--- src/rtl/nco_multi_clk.sv ---
// Multi-channel NCO tick/clock generator.
// Each channel has a phase accumulator, an active step and a pending step.
// A written step is held as pending and becomes active only at an accumulator
// wrap, when the channel is disabled, or on a sync pulse.
// Optional feature macro: NCO_SYNC_EN adds the sync_in port, which phase-aligns all channels.
module nco_multi_clk #(
  parameter int unsigned     CH           = 2,
  parameter int unsigned     AW           = 1,
  parameter int unsigned     ACC_W        = 32,
  parameter longint unsigned DEFAULT_STEP = 64'd158329674
) (
  input  logic             clk_50m,
  input  logic             rst,
  input  logic [CH-1:0]    ch_en,
  input  logic             wr_en,
  input  logic [AW-1:0]    wr_addr,
  input  logic [ACC_W-1:0] wr_data,
  output logic [CH-1:0]    step_pending,
  output logic [CH-1:0]    clk_out,
  output logic [CH-1:0]    tick
`ifdef NCO_SYNC_EN
  ,
  input  logic             sync_in
`endif
);

  localparam int unsigned SUM_W = ACC_W + 1;

  logic [ACC_W-1:0] acc_q  [CH];
  logic [ACC_W-1:0] acc_d  [CH];
  logic [ACC_W-1:0] step_q [CH];
  logic [ACC_W-1:0] step_d [CH];
  logic [ACC_W-1:0] pend_q [CH];
  logic [ACC_W-1:0] pend_d [CH];
  logic [CH-1:0]    pend_valid_q, pend_valid_d;
  logic [CH-1:0]    clk_out_q, clk_out_d;
  logic [CH-1:0]    tick_q, tick_d;
  logic             sync_c;

`ifdef NCO_SYNC_EN
  assign sync_c = sync_in;
`else
  assign sync_c = 1'b0;
`endif

  assign step_pending = pend_valid_q;
  assign clk_out      = clk_out_q;
  assign tick         = tick_q;

  // Next-state: accumulate, wrap detection, pending-step apply and write capture per channel
  always_comb begin
    logic [SUM_W-1:0] sum;
    logic             wr_hit;
    logic             apply;
    acc_d        = acc_q;
    step_d       = step_q;
    pend_d       = pend_q;
    pend_valid_d = pend_valid_q;
    clk_out_d    = clk_out_q;
    tick_d       = tick_q;
    sum          = '0;
    wr_hit       = 1'b0;
    apply        = 1'b0;
    for (int i = 0; i < int'(CH); i++) begin
      sum    = {1'b0, acc_q[i]} + {1'b0, step_q[i]};
      wr_hit = wr_en && (wr_addr == AW'(i));
      if (!ch_en[i]) begin
        // disabled: park at phase 0 and take any pending step right away
        acc_d[i]     = '0;
        clk_out_d[i] = 1'b0;
        tick_d[i]    = 1'b0;
        apply        = 1'b1;
      end else if (sync_c) begin
        acc_d[i]     = '0;
        clk_out_d[i] = 1'b0;
        tick_d[i]    = 1'b0;
        apply        = 1'b1;
      end else begin
        acc_d[i]     = sum[ACC_W-1:0];
        tick_d[i]    = sum[ACC_W];
        clk_out_d[i] = acc_q[i][ACC_W-1];
        apply        = sum[ACC_W];
      end
      // a write in the same cycle keeps the step pending for the next opportunity
      if (apply && pend_valid_q[i] && !wr_hit) begin
        step_d[i]       = pend_q[i];
        pend_valid_d[i] = 1'b0;
      end
      if (wr_hit) begin
        pend_d[i]       = wr_data;
        pend_valid_d[i] = 1'b1;
      end
    end
  end

  // State registers with asynchronous reset
  always_ff @(posedge clk_50m or posedge rst) begin
    if (rst) begin
      for (int i = 0; i < int'(CH); i++) begin
        acc_q[i]  <= '0;
        step_q[i] <= ACC_W'(DEFAULT_STEP);
        pend_q[i] <= '0;
      end
      pend_valid_q <= '0;
      clk_out_q    <= '0;
      tick_q       <= '0;
    end else begin
      for (int i = 0; i < int'(CH); i++) begin
        acc_q[i]  <= acc_d[i];
        step_q[i] <= step_d[i];
        pend_q[i] <= pend_d[i];
      end
      pend_valid_q <= pend_valid_d;
      clk_out_q    <= clk_out_d;
      tick_q       <= tick_d;
    end
  end

endmodule

--- config.mk ---
export PLATFORM = ihp-sg13g2
export DESIGN_NAME = nco_multi_clk
export DESIGN_NICKNAME = d
export VERILOG_FILES = /design/src/rtl/nco_multi_clk.sv
export SDC_FILE = /design/constraint.sdc
export NUM_CORES = 1
export LEC_CHECK = 0
export BUFFER_PORTS_ARGS = -buffer_cell sg13g2_buf_2
export CORE_UTILIZATION = 50
export CTS_CLUSTER_DIAMETER = 200
export DETAILED_ROUTE_END_ITERATION = 10
export PLACE_DENSITY_LB_ADDON = 0.15
export SLEW_MARGIN = 30
export SYNTH_ARGS = -nofsm -noshare
export SYNTH_HDL_FRONTEND = slang
export SYNTH_SLANG_ARGS = --single-unit
--- constraint.sdc ---
create_clock -name clk_50m -period 4.4 [get_ports clk_50m]
set_input_delay 0.44 -clock clk_50m [delete_from_list [all_inputs] [get_ports clk_50m]]
set_output_delay 0.44 -clock clk_50m [all_outputs]
set_load 0.005 [all_outputs]
* After elaboration in Yosys (flattened, before gate mapping)
Index checks and enable logic that the tools add are counted.
Cells by class: add/sub/neg operators 2, muxes and demuxes 12, bitwise gates (word level) 1, reduce and logical (&&, ||, !) cells 10
Operators with widths (count):
- adder 32 x 32 -> 33 bit | 2
- 2-to-1 mux 32 bit | 2
- 2-to-1 mux 1 bit | 10
- logical AND 1 bit | 6
- nonzero test 2 bit | 2
- zero test 1 bit | 2
- NOT 1 bit | 1
Word-level totals: flip-flop bits (word level) 198, bits of input ports 38, output and inout bits 6

* Longest topological paths before layout
Gate-level depths: netlist of run 1.
depth in word-level cells 6, gate-level depth with buffers 17, depth with buffers taken out 11

* Worst setup path before layout of run 1
No wires, ideal clock.
path kind register to register, from reg step_q[38] (netlist bit), to reg step_q[35] (netlist bit), setup time 0.138 ns, arrival time 1.862 ns, data required time 4.262 ns, slack 2.400 ns, cell stages (with the launch flop) 17, clock period less this slack 2.000 ns, cells stage by stage dfrbpq_1 > buf_8 > xor2_1 > or4_1 > nor3_2 > nand4_1 > nand4_1 > buf_4 > a22oi_1 > a21oi_2 > nor4_1 > nor4_2 > buf_8 > nor2b_2 > buf_8 > buf_16 > a221oi_1
On the way: word-level cells in the longest chain between the ends 4
Ends and longest elaborated chain:
- start: declaration | RTL line 31 | logic [ACC_W-1:0] step_q [CH];
- start signal: indexed assignment | RTL line 101 | step_q[i] <= ACC_W'(DEFAULT_STEP);
- start signal: indexed assignment | RTL line 110 | step_q[i] <= step_d[i];
- adder 32 x 32 -> 33 bit | RTL line 65 | sum = {1'b0, acc_q[i]} + {1'b0, step_q[i]};
- 2-to-1 mux 1 bit | RTL line 67 | if (!ch_en[i]) begin
- logical AND 1 bit (2 in a row) | RTL line 85 | if (apply && pend_valid_q[i] && !wr_hit) begin
No other way between the ends. A chain may end at the register's enable or synchronous reset.

* Final worst setup path of run 1
from reg step_q[42] (netlist bit), to reg step_q[50] (netlist bit)
Same word-level chain as after synthesis.

==> out/qor.csv, run 1 <==
stage;metric;value;unit
outcome;outcome;finished with violations;
outcome;violated checks;fanout limit;
detailed_routing;Metal4 WL;539;µm
yosys;compound-cell area share of the yosys netlist;12.50;%
die;starting density of the core;50.56;%
yosys;post-synthesis xor/xnor area fraction;7.534;%
worst_setup_path;worst path arrival time;3.21;ns
cells_and_area;layout cell share with drive strength beyond 1;8.194;%
min_path;Cells on Worst Hold Path;1;
global_route;vias in the first global route;8265;
yosys;synth top area cells;dfrbpq_1 49%, mux2_1 7.1%, nor2_1 4.8%, xnor2_1 4.7%, o21ai_1 4.3%;
detailed_routing;drt drc;0;
detailed_routing;final WL;32.23;mm
min_path;worst hold start;pend_q[14];
cells_and_area;number of diodes;0;
placement;Port Buf Inserts;43;
detailed_routing;wl on Metal2;16.81;mm
global_route;GR Overflow Total;0;
die;die extent in x;233.3;µm
clock_network;clock latency on the worst-skew pair;0.38;ns
timing;Fmax;335.7;MHz
worst_setup_path;crit path max-delay cell type;nor4_2;
timing;minimum clock period;2.979;ns
worst_setup_path;largest fanout on the critical path;8;
yosys;Syn Area/Cell;17.15;µm²
yosys;Synth Instances;1146;
yosys;post-synthesis sequential area ratio;49.36;%
clock_network;Resized Gates After CTS;0;
yosys;Synth Flop Type;dfrbpq_1;
timing;count of final hold-check violations;0;
pwr;Lkg Pwr;1225;nW
worst_setup_path;reg2reg start;step_q[42];
clock_network;Clock Pin Slew Worst Setup and Hold Paths;0.03;ns
timing;max-fanout violation count;1;
timing;setup_tns;0;ns
worst_setup_path;worst path bufs/invs;3;
timing;Slew @ Worst Pin;0.8334;ns
die;Tapcells;0;
detailed_routing;via count;7996;
global_route;Tot GR Track Use;7.967;%
worst_setup_path;Worst Path Required;4.63;ns
detailed_routing;antenna-violating nets left;0;
pwr;Tot Pwr;7.862;mW
yosys;most common cell in the netlist;dfrbpq_1;
timing;Final Skew;0.006710;ns
cells_and_area;fillers;2100;
cells_and_area;Reg area;0.009700;mm²
clock_network;clk sinks;198;
clock_network;Clock Tree Root;buf_8;
timing;fin. max-slew vios;0;
detailed_routing;WL Metal3;14.89;mm
yosys;Synth Register Bits;198;
cells_and_area;Layout Nets;1291;
clock_network;CTS tree;done;
placement;routability cong.;0.4565;
clock_network;Post-CTS Repair Setup Buffers;0;
die;Rows;52;
placement;HPWL after DPL;24.45;mm
worst_setup_path;R2R Setup Slk;1.42;ns
die;# IOs;44;
worst_setup_path;cells on worst reg2reg path;14;
pwr;worst vdd ir;7.733;mV
detailed_routing;1st-pass router iterations;4;
min_path;hold crit path type;flip-flop to flip-flop;
yosys;Net Count, Synth;1184;
worst_setup_path;Reg-to-Reg End;step_q[50];
yosys;largest family of logic cells by synthesized area;simple AND/OR/NAND/NOR gates;
clock_network;Max Root-Sink Buffers;3;
detailed_routing;DR iter-0 viols;380;
timing;fin crit share;67.70;%
worst_setup_path;CP Cell Sequence;xor2_1 > nand4_1 > nor2_2 > nand4_1 > nand4_1 > a22oi_1 > a21oi_2 > nor4_1 > nor4_2 > buf_1 > buf_1 > nor2b_2 > buf_1 > a221oi_1;
clock_network;Post-CTS Hold Buffers;0;
yosys;Distinct cells, synth;36;
clock_network;H-tree depth;5;
worst_setup_path;crit path launch type;flip-flop;
yosys;post-synthesis share of cell area spent on and, or, nand and nor gates;18.13;%
yosys;Synth Warn #;1;
global_route;largest net degree at the start of global routing;17;
clock_network;CTS Buf Count;49;
yosys;Yosys top cell by area;dfrbpq_1;
detailed_routing;vias per cell;6.361;
cells_and_area;area of the multi-input gates;0.008898;mm²
run;Max Cap Violations;0;
yosys;post-synthesis mux area share;7.109;%
worst_setup_path;WS Path Type;flip-flop to flip-flop;
cells_and_area;Syn-to-layout area delta;8.670;%
detailed_routing;Highest Signal Layer;Metal4;
detailed_routing;DR WL/cell;25.64;µm
yosys;top cell type's share of synthesized area;49.36;%
die;core area;0.03887;mm²
yosys;Synth Cell Area;0.01965;mm²
min_path;Hold Path Sink;step_q[14];
timing;max_slew headroom;66.76;%
worst_setup_path;crit path capture type;flip-flop;
worst_setup_path;CP max stage delay;0.35;ns
global_route;first-pass GRT wire length;51.75;mm
die;Die Y;233.3;µm
worst_setup_path;CP top delay family;simple AND/OR/NAND/NOR gates;
die;DIE AREA;0.05441;mm²
global_route;initial antenna violation count;0;
pwr;Cell Pwr Density;368.2;mW/mm²
yosys;Commonest cells post-synth;198 x dfrbpq_1, 130 x nor2_1, 93 x o21ai_1;
timing;final setup vio count;0;
timing;unrepaired setup endpoints after global routing;no;
-- where the power goes --
group	switching, mW	internal (mW)	total [mW]
registers	0.399	3.31	3.71
logic	1.34	1.18	2.52
clock network	0.549	1.08	1.63
total	2.29	5.57	7.86
-- cell type report --
cell class,instances,share of cell area (%)
sequential,198,45.42
multi-input combinational,834,41.67
clock buffer,49,7.043
timing repair buffer,119,4.418
inverter,51,1.300
clock inverter,6,0.1529
-- worst register-to-register path: stages (launching register included) --
cell	delay (ns)
dfrbpq_1	0.28
xor2_1	0.21
nand4_1	0.17
nor2_2	0.11
nand4_1	0.18
nand4_1	0.20
a22oi_1	0.13
a21oi_2	0.14
nor4_1	0.08
nor4_2	0.35
buf_1	0.24
buf_1	0.26
nor2b_2	0.17
buf_1	0.17
a221oi_1	0.15
-- cell families (layout without fill, tap and decap cells) --
family,Yosys count,in the layout
compound gates,234,234
xor+xnor,102,102
buf+inv,114,225
flops,198,198
mux,77,77
simple gates,421,421
-- layer usage --
layer   GRT usage [%]  vias to the layer above
Metal1              -                     4277
Metal2          18.86                     3609
Metal3          13.52                      110
Metal4              0                        0
Metal5              0                        -
-- layout by cell type (no fill, tap or decap), types with 5 or more instances in the layout --
master / netlist / routed
a21o_1: 30 / 30
a21oi_1: 57 / 57
a221oi_1: 32 / 32
a22oi_1: 19 / 19
and2_1: 33 / 33
and3_1: 6 / 6
buf_1: 37 / 75
buf_16: 1 / 16
buf_2: 5 / 44
buf_8: 14 / 33
dfrbpq_1: 198 / 198
inv_1: 51 / 57
mux2_1: 77 / 77
nand2_1: 90 / 90
nand2b_1: 34 / 34
nand3_1: 16 / 16
nand3b_1: 5 / 5
nand4_1: 10 / 10
nor2_1: 130 / 130
nor2b_1: 35 / 35
nor3_1: 22 / 22
nor4_1: 11 / 11
o21ai_1: 93 / 93
or2_1: 16 / 16
xnor2_1: 64 / 64
xor2_1: 38 / 38
-- state kept, by name, summed over array words and instances, names as in the netlist --
| signal | flops |
|---|---|
| acc_q | 64 |
| pend_q | 64 |
| step_q | 64 |
| clk_out | 2 |
| step_pending | 2 |
| tick | 2 |
-- worst max path at each step --
| stage | start | to | slack [ns] | depth (start not counted) |
|---|---|---|---|---|
| detailed placement | step_q[42] | step_q[50] | 1.47 | 14 |
| floorplan | rst | acc_q[0] | 0.39 | 1 |
| finish | step_q[42] | step_q[50] | 1.42 | 14 |
| CTS | step_q[42] | step_q[50] | 1.45 | 14 |
| global route | step_q[42] | step_q[50] | 1.16 | 14 |
| global placement | step_q[3] | step_q[3] | 1.56 | 11 |
-- stage by stage --
stage          std cells  cell area, µm²  worst slack [ns]  hold WS (ns)  util (%)
6_report            1257           21360             1.421        0.2664     54.94
5_1_grt             1257           21360             1.164        0.2333     54.94
4_1_cts             1257           21360             1.453        0.2387     54.94
3_5_place_dp        1202           19820             1.465        0.2608     50.98
3_3_place_gp        1202           19820             1.562        0.2577     50.98
2_1_floorplan       1146           19650            0.3950        0.2474         -
No activity file was read; power rests on OpenSTA's default activity.
==> run 2: changes to the inputs <==
--- a/config.mk
+++ b/config.mk
@@ -5,6 +5,7 @@
 export SDC_FILE = /design/constraint.sdc
 export NUM_CORES = 1
 export LEC_CHECK = 0
+export ABC_AREA = 1
 export BUFFER_PORTS_ARGS = -buffer_cell sg13g2_buf_2
 export CORE_UTILIZATION = 50
 export CTS_CLUSTER_DIAMETER = 200
==> constraint.sdc (replaced) <==
create_clock -name clk_50m -period 2.92 [get_ports clk_50m]
set_input_delay 0.292 -clock clk_50m [delete_from_list [all_inputs] [get_ports clk_50m]]
set_output_delay 0.292 -clock clk_50m [all_outputs]
set_load 0.005 [all_outputs]
==> out/qor.csv, run 2 <==
stage;metric;value;unit
worst_setup_path;crit path max-delay cell type;dfrbpq_2;
pwr;Tot Pwr;10.87;mW
outcome;violated checks;fanout limit;
timing;count of final hold-check violations;0;
pwr;worst vdd ir;7.540;mV
timing;final setup vio count;0;
die;DIE AREA;0.05152;mm²
global_route;Metal3 GRT Util;11.84;%
detailed_routing;antenna-violating nets left;0;
yosys;Distinct cells, synth;27;
worst_setup_path;crit path launch type;flip-flop;
die;Rows;50;
cells_and_area;most frequent cells in the layout;193 x nand2_1, 192 x dfrbpq_1, 180 x inv_1;
run;Max Cap Violations;0;
placement;HPWL after DPL;21.56;mm
global_route;Metal4 GRT Util;0;%
cells_and_area;Syn-to-layout area delta;17.04;%
placement;routability cong.;0.5114;
clock_network;CTS tree;done;
die;Die Y;227.0;µm
timing;Fmax;352.2;MHz
timing;worst setup margin;0.08057;ns
yosys;top cell type's share of synthesized area;52.63;%
pwr;Lkg Pwr;1049;nW
worst_setup_path;worst path bufs/invs;2;
timing;max_slew headroom;86.23;%
yosys;Synth Flop Type;dfrbpq_1;
cells_and_area;fillers;1937;
timing;minimum clock period;2.839;ns
global_route;Tot GR Track Use;7.466;%
placement;post-placement setup slack;0.003134;ns
detailed_routing;DR WL/cell;19.88;µm
global_route;vias in the first global route;8114;
timing;fin. max-slew vios;0;
timing;fin crit share;97.24;%
cells_and_area;Largest regs;acc_q: 64 flops, pend_q: 64 flops, step_q: 64 flops;
clock_network;clk sinks;198;
global_route;initial antenna violation count;0;
cells_and_area;fin util;59.59;%
detailed_routing;WL Metal3;12.22;mm
yosys;Synth Cell Area;0.01843;mm²
detailed_routing;wl on Metal2;16.41;mm
worst_setup_path;WS Path Type;flip-flop to flip-flop;
detailed_routing;via count;8121;
yosys;Yosys top cell by area;dfrbpq_1;
cells_and_area;commonest non-fill, non-tap cell in the layout;nand2_1;
timing;max-fanout violation count;1;
worst_setup_path;most used cell along the critical path;nand2_2;
cells_and_area;Layout Nets;1493;
clock_network;Max Root-Sink Buffers;3;
detailed_routing;vias per cell;5.566;
die;starting density of the core;50.91;%
detailed_routing;final WL;29.01;mm
yosys;synth top area cells;dfrbpq_1 53%, nand2_1 7.9%, nand2_2 7.3%, a21oi_1 6.0%, inv_1 5.2%;
clock_network;H-tree depth;5;
outcome;outcome;finished with violations;
timing;Slew @ Worst Pin;0.3453;ns
global_route;largest net degree at the start of global routing;17;
die;Tapcells;0;
timing;Final Skew;0.007337;ns
clock_network;clock latency on the worst-skew pair;0.37;ns
yosys;Syn Area/Cell;14.72;µm²
worst_setup_path;CP top delay family;simple AND/OR/NAND/NOR gates;
yosys;Synth Warn #;1;
clock_network;Clock Tree Root;buf_8;
clock_network;Clock Pin Slew Worst Setup and Hold Paths;0.03;ns
placement;Port Buf Inserts;43;
detailed_routing;1st-pass router iterations;4;
clock_network;CTS Buf Count;49;
die;# IOs;44;
yosys;Synth Instances;1252;
die;core area;0.03620;mm²
yosys;most common cell in the netlist;nand2_1;
clock_network;Post-CTS Hold Buffers;0;
global_route;GRT Metal2 Usage;18.72;%
yosys;Synth Register Bits;198;
yosys;post-synthesis sequential area ratio;52.63;%
timing;unrepaired setup endpoints after global routing;yes;
pwr;Cell Pwr Density;504.2;mW/mm²
worst_setup_path;Worst Path Required;3.18;ns
cells_and_area;layout cell share with drive strength beyond 1;18.51;%
min_path;hold crit path type;primary input to flip-flop;
global_route;first-pass GRT wire length;46.72;mm
yosys;Commonest cells post-synth;201 x nand2_1, 198 x dfrbpq_1, 175 x inv_1;
detailed_routing;DR iter-0 viols;269;
detailed_routing;drt drc;0;
worst_setup_path;largest fanout on the critical path;8;
worst_setup_path;CP max stage delay;0.19;ns
worst_setup_path;worst path arrival time;3.10;ns
detailed_routing;Metal4 WL;343;µm
cells_and_area;number of diodes;0;
global_route;GR Overflow Total;0;
die;die extent in x;227.0;µm
yosys;Net Count, Synth;1290;
global_route;Most Used Layer, Global Route;Metal2;
worst_setup_path;crit path capture type;flip-flop;
[run 2: cell types whose count changed in the layout (fill, tap and decap cells not counted), moves of 44 or more]
cell / previous run / this run
nand2_2: 1 / 131
nand3_1: 16 / 79
a21oi_1: 57 / 121
nand2_1: 90 / 193
buf_1: 75 / 119
xnor2_1: 64 / 7
inv_1: 57 / 180
mux2_1: 77 / 0
[run 2: worst register-to-register path, delay by kind of cell (launching register included)]
kind                   cells  stage delay (ns)
AOI/OAI and AO/OA          1             0.15
buffers and inverters      2             0.19
DFF                        1             0.19
and+or+nand+nor           38             2.23
[run 2: area by class of cell]
cell class	count	area [µm²]	area share [%]
Clock inverter	6	32.66	0.1514
Inverter	177	976.1	4.526
Sequential cell	198	9711	45.02
Multi-Input combinational cell	833	7354	34.09
Clock buffer	49	1504	6.973
Timing Repair Buffer	196	1992	9.236
[run 2: metrics by stage]
step                instance area, µm²  TNS [ns]  hold WS [ns]  std cells
floorplan                        18430         0        0.2627       1252
global placement                 19160         0        0.2795       1345
detailed placement               19160         0        0.2827       1345
CTS                              20710         0       0.07412       1401
global route                     21570    -9.282       0.05414       1459
finish                           21570         0       0.09287       1459
[run 2: power breakdown]
group,internal (mW),total [mW],switching (mW)
clock network,1.63,2.44,0.811
logic,1.39,3.18,1.79
registers,4.88,5.25,0.367
[run 2: timing repair]
item                       4_1_cts  5_1_grt
gates cloned                     0        0
pin swaps                        1       23
setup buffers                    1       59
resized for setup                3       55
setup endpoints to repair       15       69
[run 2: routing by layer]
metal	vias to the layer above	share of wire, %
Metal3	82	42
Metal2	3526	57
Metal4	10	1.2
Metal1	4503	-
Metal5	-	0.13
[run 2: kinds of logic (layout without fill, tap and decap cells)]
| kind of cell | Yosys count | in the layout | share of synthesized area (%) |
|---|---|---|---|
| xor+xnor | 13 | 13 | 1.024 |
| flops | 198 | 198 | 52.63 |
| simple gates | 603 | 603 | 27.95 |
| buf+inv | 221 | 428 | 7.640 |
| compound gates | 217 | 217 | 10.75 |
[run 2: path summary, 6_finish.rpt]
kind / from / end / slack, ns / cells past startpoint
worst min register to register: pend_q[29] / pend_q[29] / 0.29 / 2
min in group asynchronous: rst / acc_q[14] / 0.21 / 2
worst max-delay path: step_q[0] / step_q[21] / 0.08 / 41
worst max register to register: step_q[0] / step_q[21] / 0.08 / 41
worst min-delay path: wr_data[17] / pend_q[49] / 0.09 / 3
max in group asynchronous: rst / acc_q[55] / 1.87 / 6
==> run 3: changes to the inputs <==
--- a/config.mk
+++ b/config.mk
@@ -5,8 +5,8 @@
 export SDC_FILE = /design/constraint.sdc
 export NUM_CORES = 1
 export LEC_CHECK = 0
-export ABC_AREA = 1
 export BUFFER_PORTS_ARGS = -buffer_cell sg13g2_buf_2
+export CORE_ASPECT_RATIO = 1.75
 export CORE_UTILIZATION = 50
 export CTS_CLUSTER_DIAMETER = 200
 export DETAILED_ROUTE_END_ITERATION = 10
==> out/qor.csv, run 3 (synthesis gave the netlist of run 1 again) <==
stage;metric;value;unit
outcome;outcome;finished with violations;
outcome;violated checks;fanout limit;
die;Rows;69;
worst_setup_path;CP top delay family;simple AND/OR/NAND/NOR gates;
timing;max-fanout violation count;1;
worst_setup_path;CP Depth;14;
run;Max Cap Violations;0;
worst_setup_path;worst path bufs/invs;3;
worst_setup_path;crit path capture type;flip-flop;
worst_setup_path;Worst Setup EP;step_q[14];
detailed_routing;final WL;34.17;mm
clock_network;Post-CTS Repair Setup Buffers;0;
die;Tapcells;0;
worst_setup_path;reg2reg start;step_q[12];
timing;fin. max-slew vios;0;
pwr;Cell Int Power;8.413;mW
pwr;Sw Pwr;3.498;mW
timing;final setup vio count;0;
cells_and_area;Syn-to-layout area delta;8.946;%
die;starting density of the core;50.47;%
cells_and_area;Layout Nets;1298;
worst_setup_path;crit path launch type;flip-flop;
placement;Port Buf Inserts;43;
cells_and_area;fillers;2139;
pwr;Tot Pwr;11.91;mW
cells_and_area;Largest regs;acc_q: 64 flops, pend_q: 64 flops, step_q: 64 flops;
worst_setup_path;R2R Setup Slk;0.35;ns
worst_setup_path;Worst Setup SP;step_q[12];
detailed_routing;DR iter-0 viols;417;
worst_setup_path;cells on worst reg2reg path;14;
cells_and_area;fin util;54.99;%
cells_and_area;most frequent cells in the layout;198 x dfrbpq_1, 130 x nor2_1, 93 x o21ai_1;
cells_and_area;fin area;0.02141;mm²
global_route;initial antenna violation count;0;
detailed_routing;1st-pass router iterations;4;
clock_network;CTS tree;done;
pwr;sequential share of power;47.1;%
die;DIE AREA;0.05495;mm²
worst_setup_path;worst path arrival time;2.82;ns
timing;Final Skew;0.009269;ns
clock_network;Resized Gates After CTS;0;
timing;setup_tns;0;ns
die;die extent in x;184.9;µm
global_route;largest net degree at the start of global routing;17;
timing;worst setup margin;0.3541;ns
clock_network;CTS Buf Count;49;
clock_network;Clock Tree Root;buf_8;
pwr;Clock Power Share;20.6;%
pwr;Cell Pwr Density;556.4;mW/mm²
worst_setup_path;crit path max-delay cell type;nor4_1;
detailed_routing;DR WL/cell;27.03;µm
die;# IOs;44;
cells_and_area;number of diodes;0;
global_route;vias in the first global route;8221;
timing;minimum clock period;2.566;ns
cells_and_area;Reg area;0.009700;mm²
clock_network;H-tree depth;5;
min_path;hold crit path type;primary input to flip-flop;
cells_and_area;area of the multi-input gates;0.008898;mm²
die;Die Y;297.3;µm
worst_setup_path;Reg-to-Reg End;step_q[14];
worst_setup_path;CP max stage delay;0.37;ns
global_route;Tot GR Track Use;8.520;%
pwr;Lkg Pwr;1219;nW
global_route;GR Overflow Total;0;
min_path;worst hold start;wr_data[17];
placement;routability cong.;0.4580;
timing;unrepaired setup endpoints after global routing;no;
worst_setup_path;Worst Path Required;3.17;ns
pwr;combinational power share;32.3;%
timing;Fmax;389.7;MHz
placement;post-placement setup slack;0.2592;ns
timing;max_slew headroom;77.52;%
worst_setup_path;WS Path Type;flip-flop to flip-flop;
cells_and_area;commonest non-fill, non-tap cell in the layout;dfrbpq_1;
cells_and_area;layout cell share with drive strength beyond 1;8.307;%
placement;DP Area;0.01987;mm²
clock_network;Post-CTS Hold Buffers;0;
timing;Slew @ Worst Pin;0.5637;ns
clock_network;Max Root-Sink Buffers;3;
cells_and_area;final cell count without fillers;1264;
placement;HPWL after DPL;26.45;mm
clock_network;clk sinks;198;
timing;WHS;0.1164;ns
die;core area;0.03894;mm²
placement;Cells after DPL;1209;
detailed_routing;vias per cell;6.402;
pwr;worst vdd ir;5.959;mV
detailed_routing;via count;8092;
global_route;first-pass GRT wire length;53.94;mm
worst_setup_path;largest fanout on the critical path;8;
timing;fin crit share;87.87;%
detailed_routing;drt drc;0;
clock_network;Clock Pin Slew Worst Setup and Hold Paths;0.03;ns
clock_network;clock latency on the worst-skew pair;0.38;ns
timing;count of final hold-check violations;0;
worst_setup_path;most used cell along the critical path;nor4_1;
worst_setup_path;CP Cell Sequence;xnor2_1 > nor4_1 > o21ai_1 > nand3b_1 > a21o_1 > a221oi_1 > a21oi_2 > nor4_1 > nor4_1 > buf_2 > buf_2 > buf_1 > nor2_1 > a21oi_1;
pwr;sw frac;29.37;%
detailed_routing;antenna-violating nets left;0;
[run 3: changes by cell type in the layout (fill, tap and decap cells not counted), moves of 31 or more]
cell and change:
a21oi_1 -64, nand3_1 -63, mux2_1 +77, xor2_1 +32, and2_1 +31, inv_1 -124, xnor2_1 +57, nand2_1 -103
a221oi_1 +32, nand2_2 -130, buf_1 -38
[run 3: how the worst min path moves through the flow]
stage | endpoint | cells after the start | slack [ns]
after CTS | pend_q[17] | 2 | 0.08
after detailed placement | step_q[8] | 1 | 0.26
after global placement | step_q[8] | 1 | 0.26
after global routing | pend_q[4] | 2 | 0.07
final | pend_q[17] | 2 | 0.12
after floorplan | step_q[22] | 1 | 0.25
[run 3: per-layer routing]
metal,routed length [µm],GRT usage [%]
Metal2,20840,23.96
Metal4,850,0.04773
Metal3,12470,11.29
Metal5,0,0
[run 3: power groups by stage]
stage          Clock (mW)  Combinational [mW]  Sequential, mW
2_1_floorplan           0                3.46            5.38
3_3_place_gp            0                3.77            5.63
3_5_place_dp            0                3.83            5.64
4_1_cts              2.48                3.85            5.62
5_1_grt              2.60                4.32            5.72
6_report             2.46                3.84            5.61
[run 3: final cells by class]
type | instances | share of cell area (%)
multi-input combinational | 834 | 41.56
timing repair buffer | 126 | 4.653
inverter | 51 | 1.305
sequential | 198 | 45.31
clock buffer | 49 | 7.025
clock inverter | 6 | 0.1525
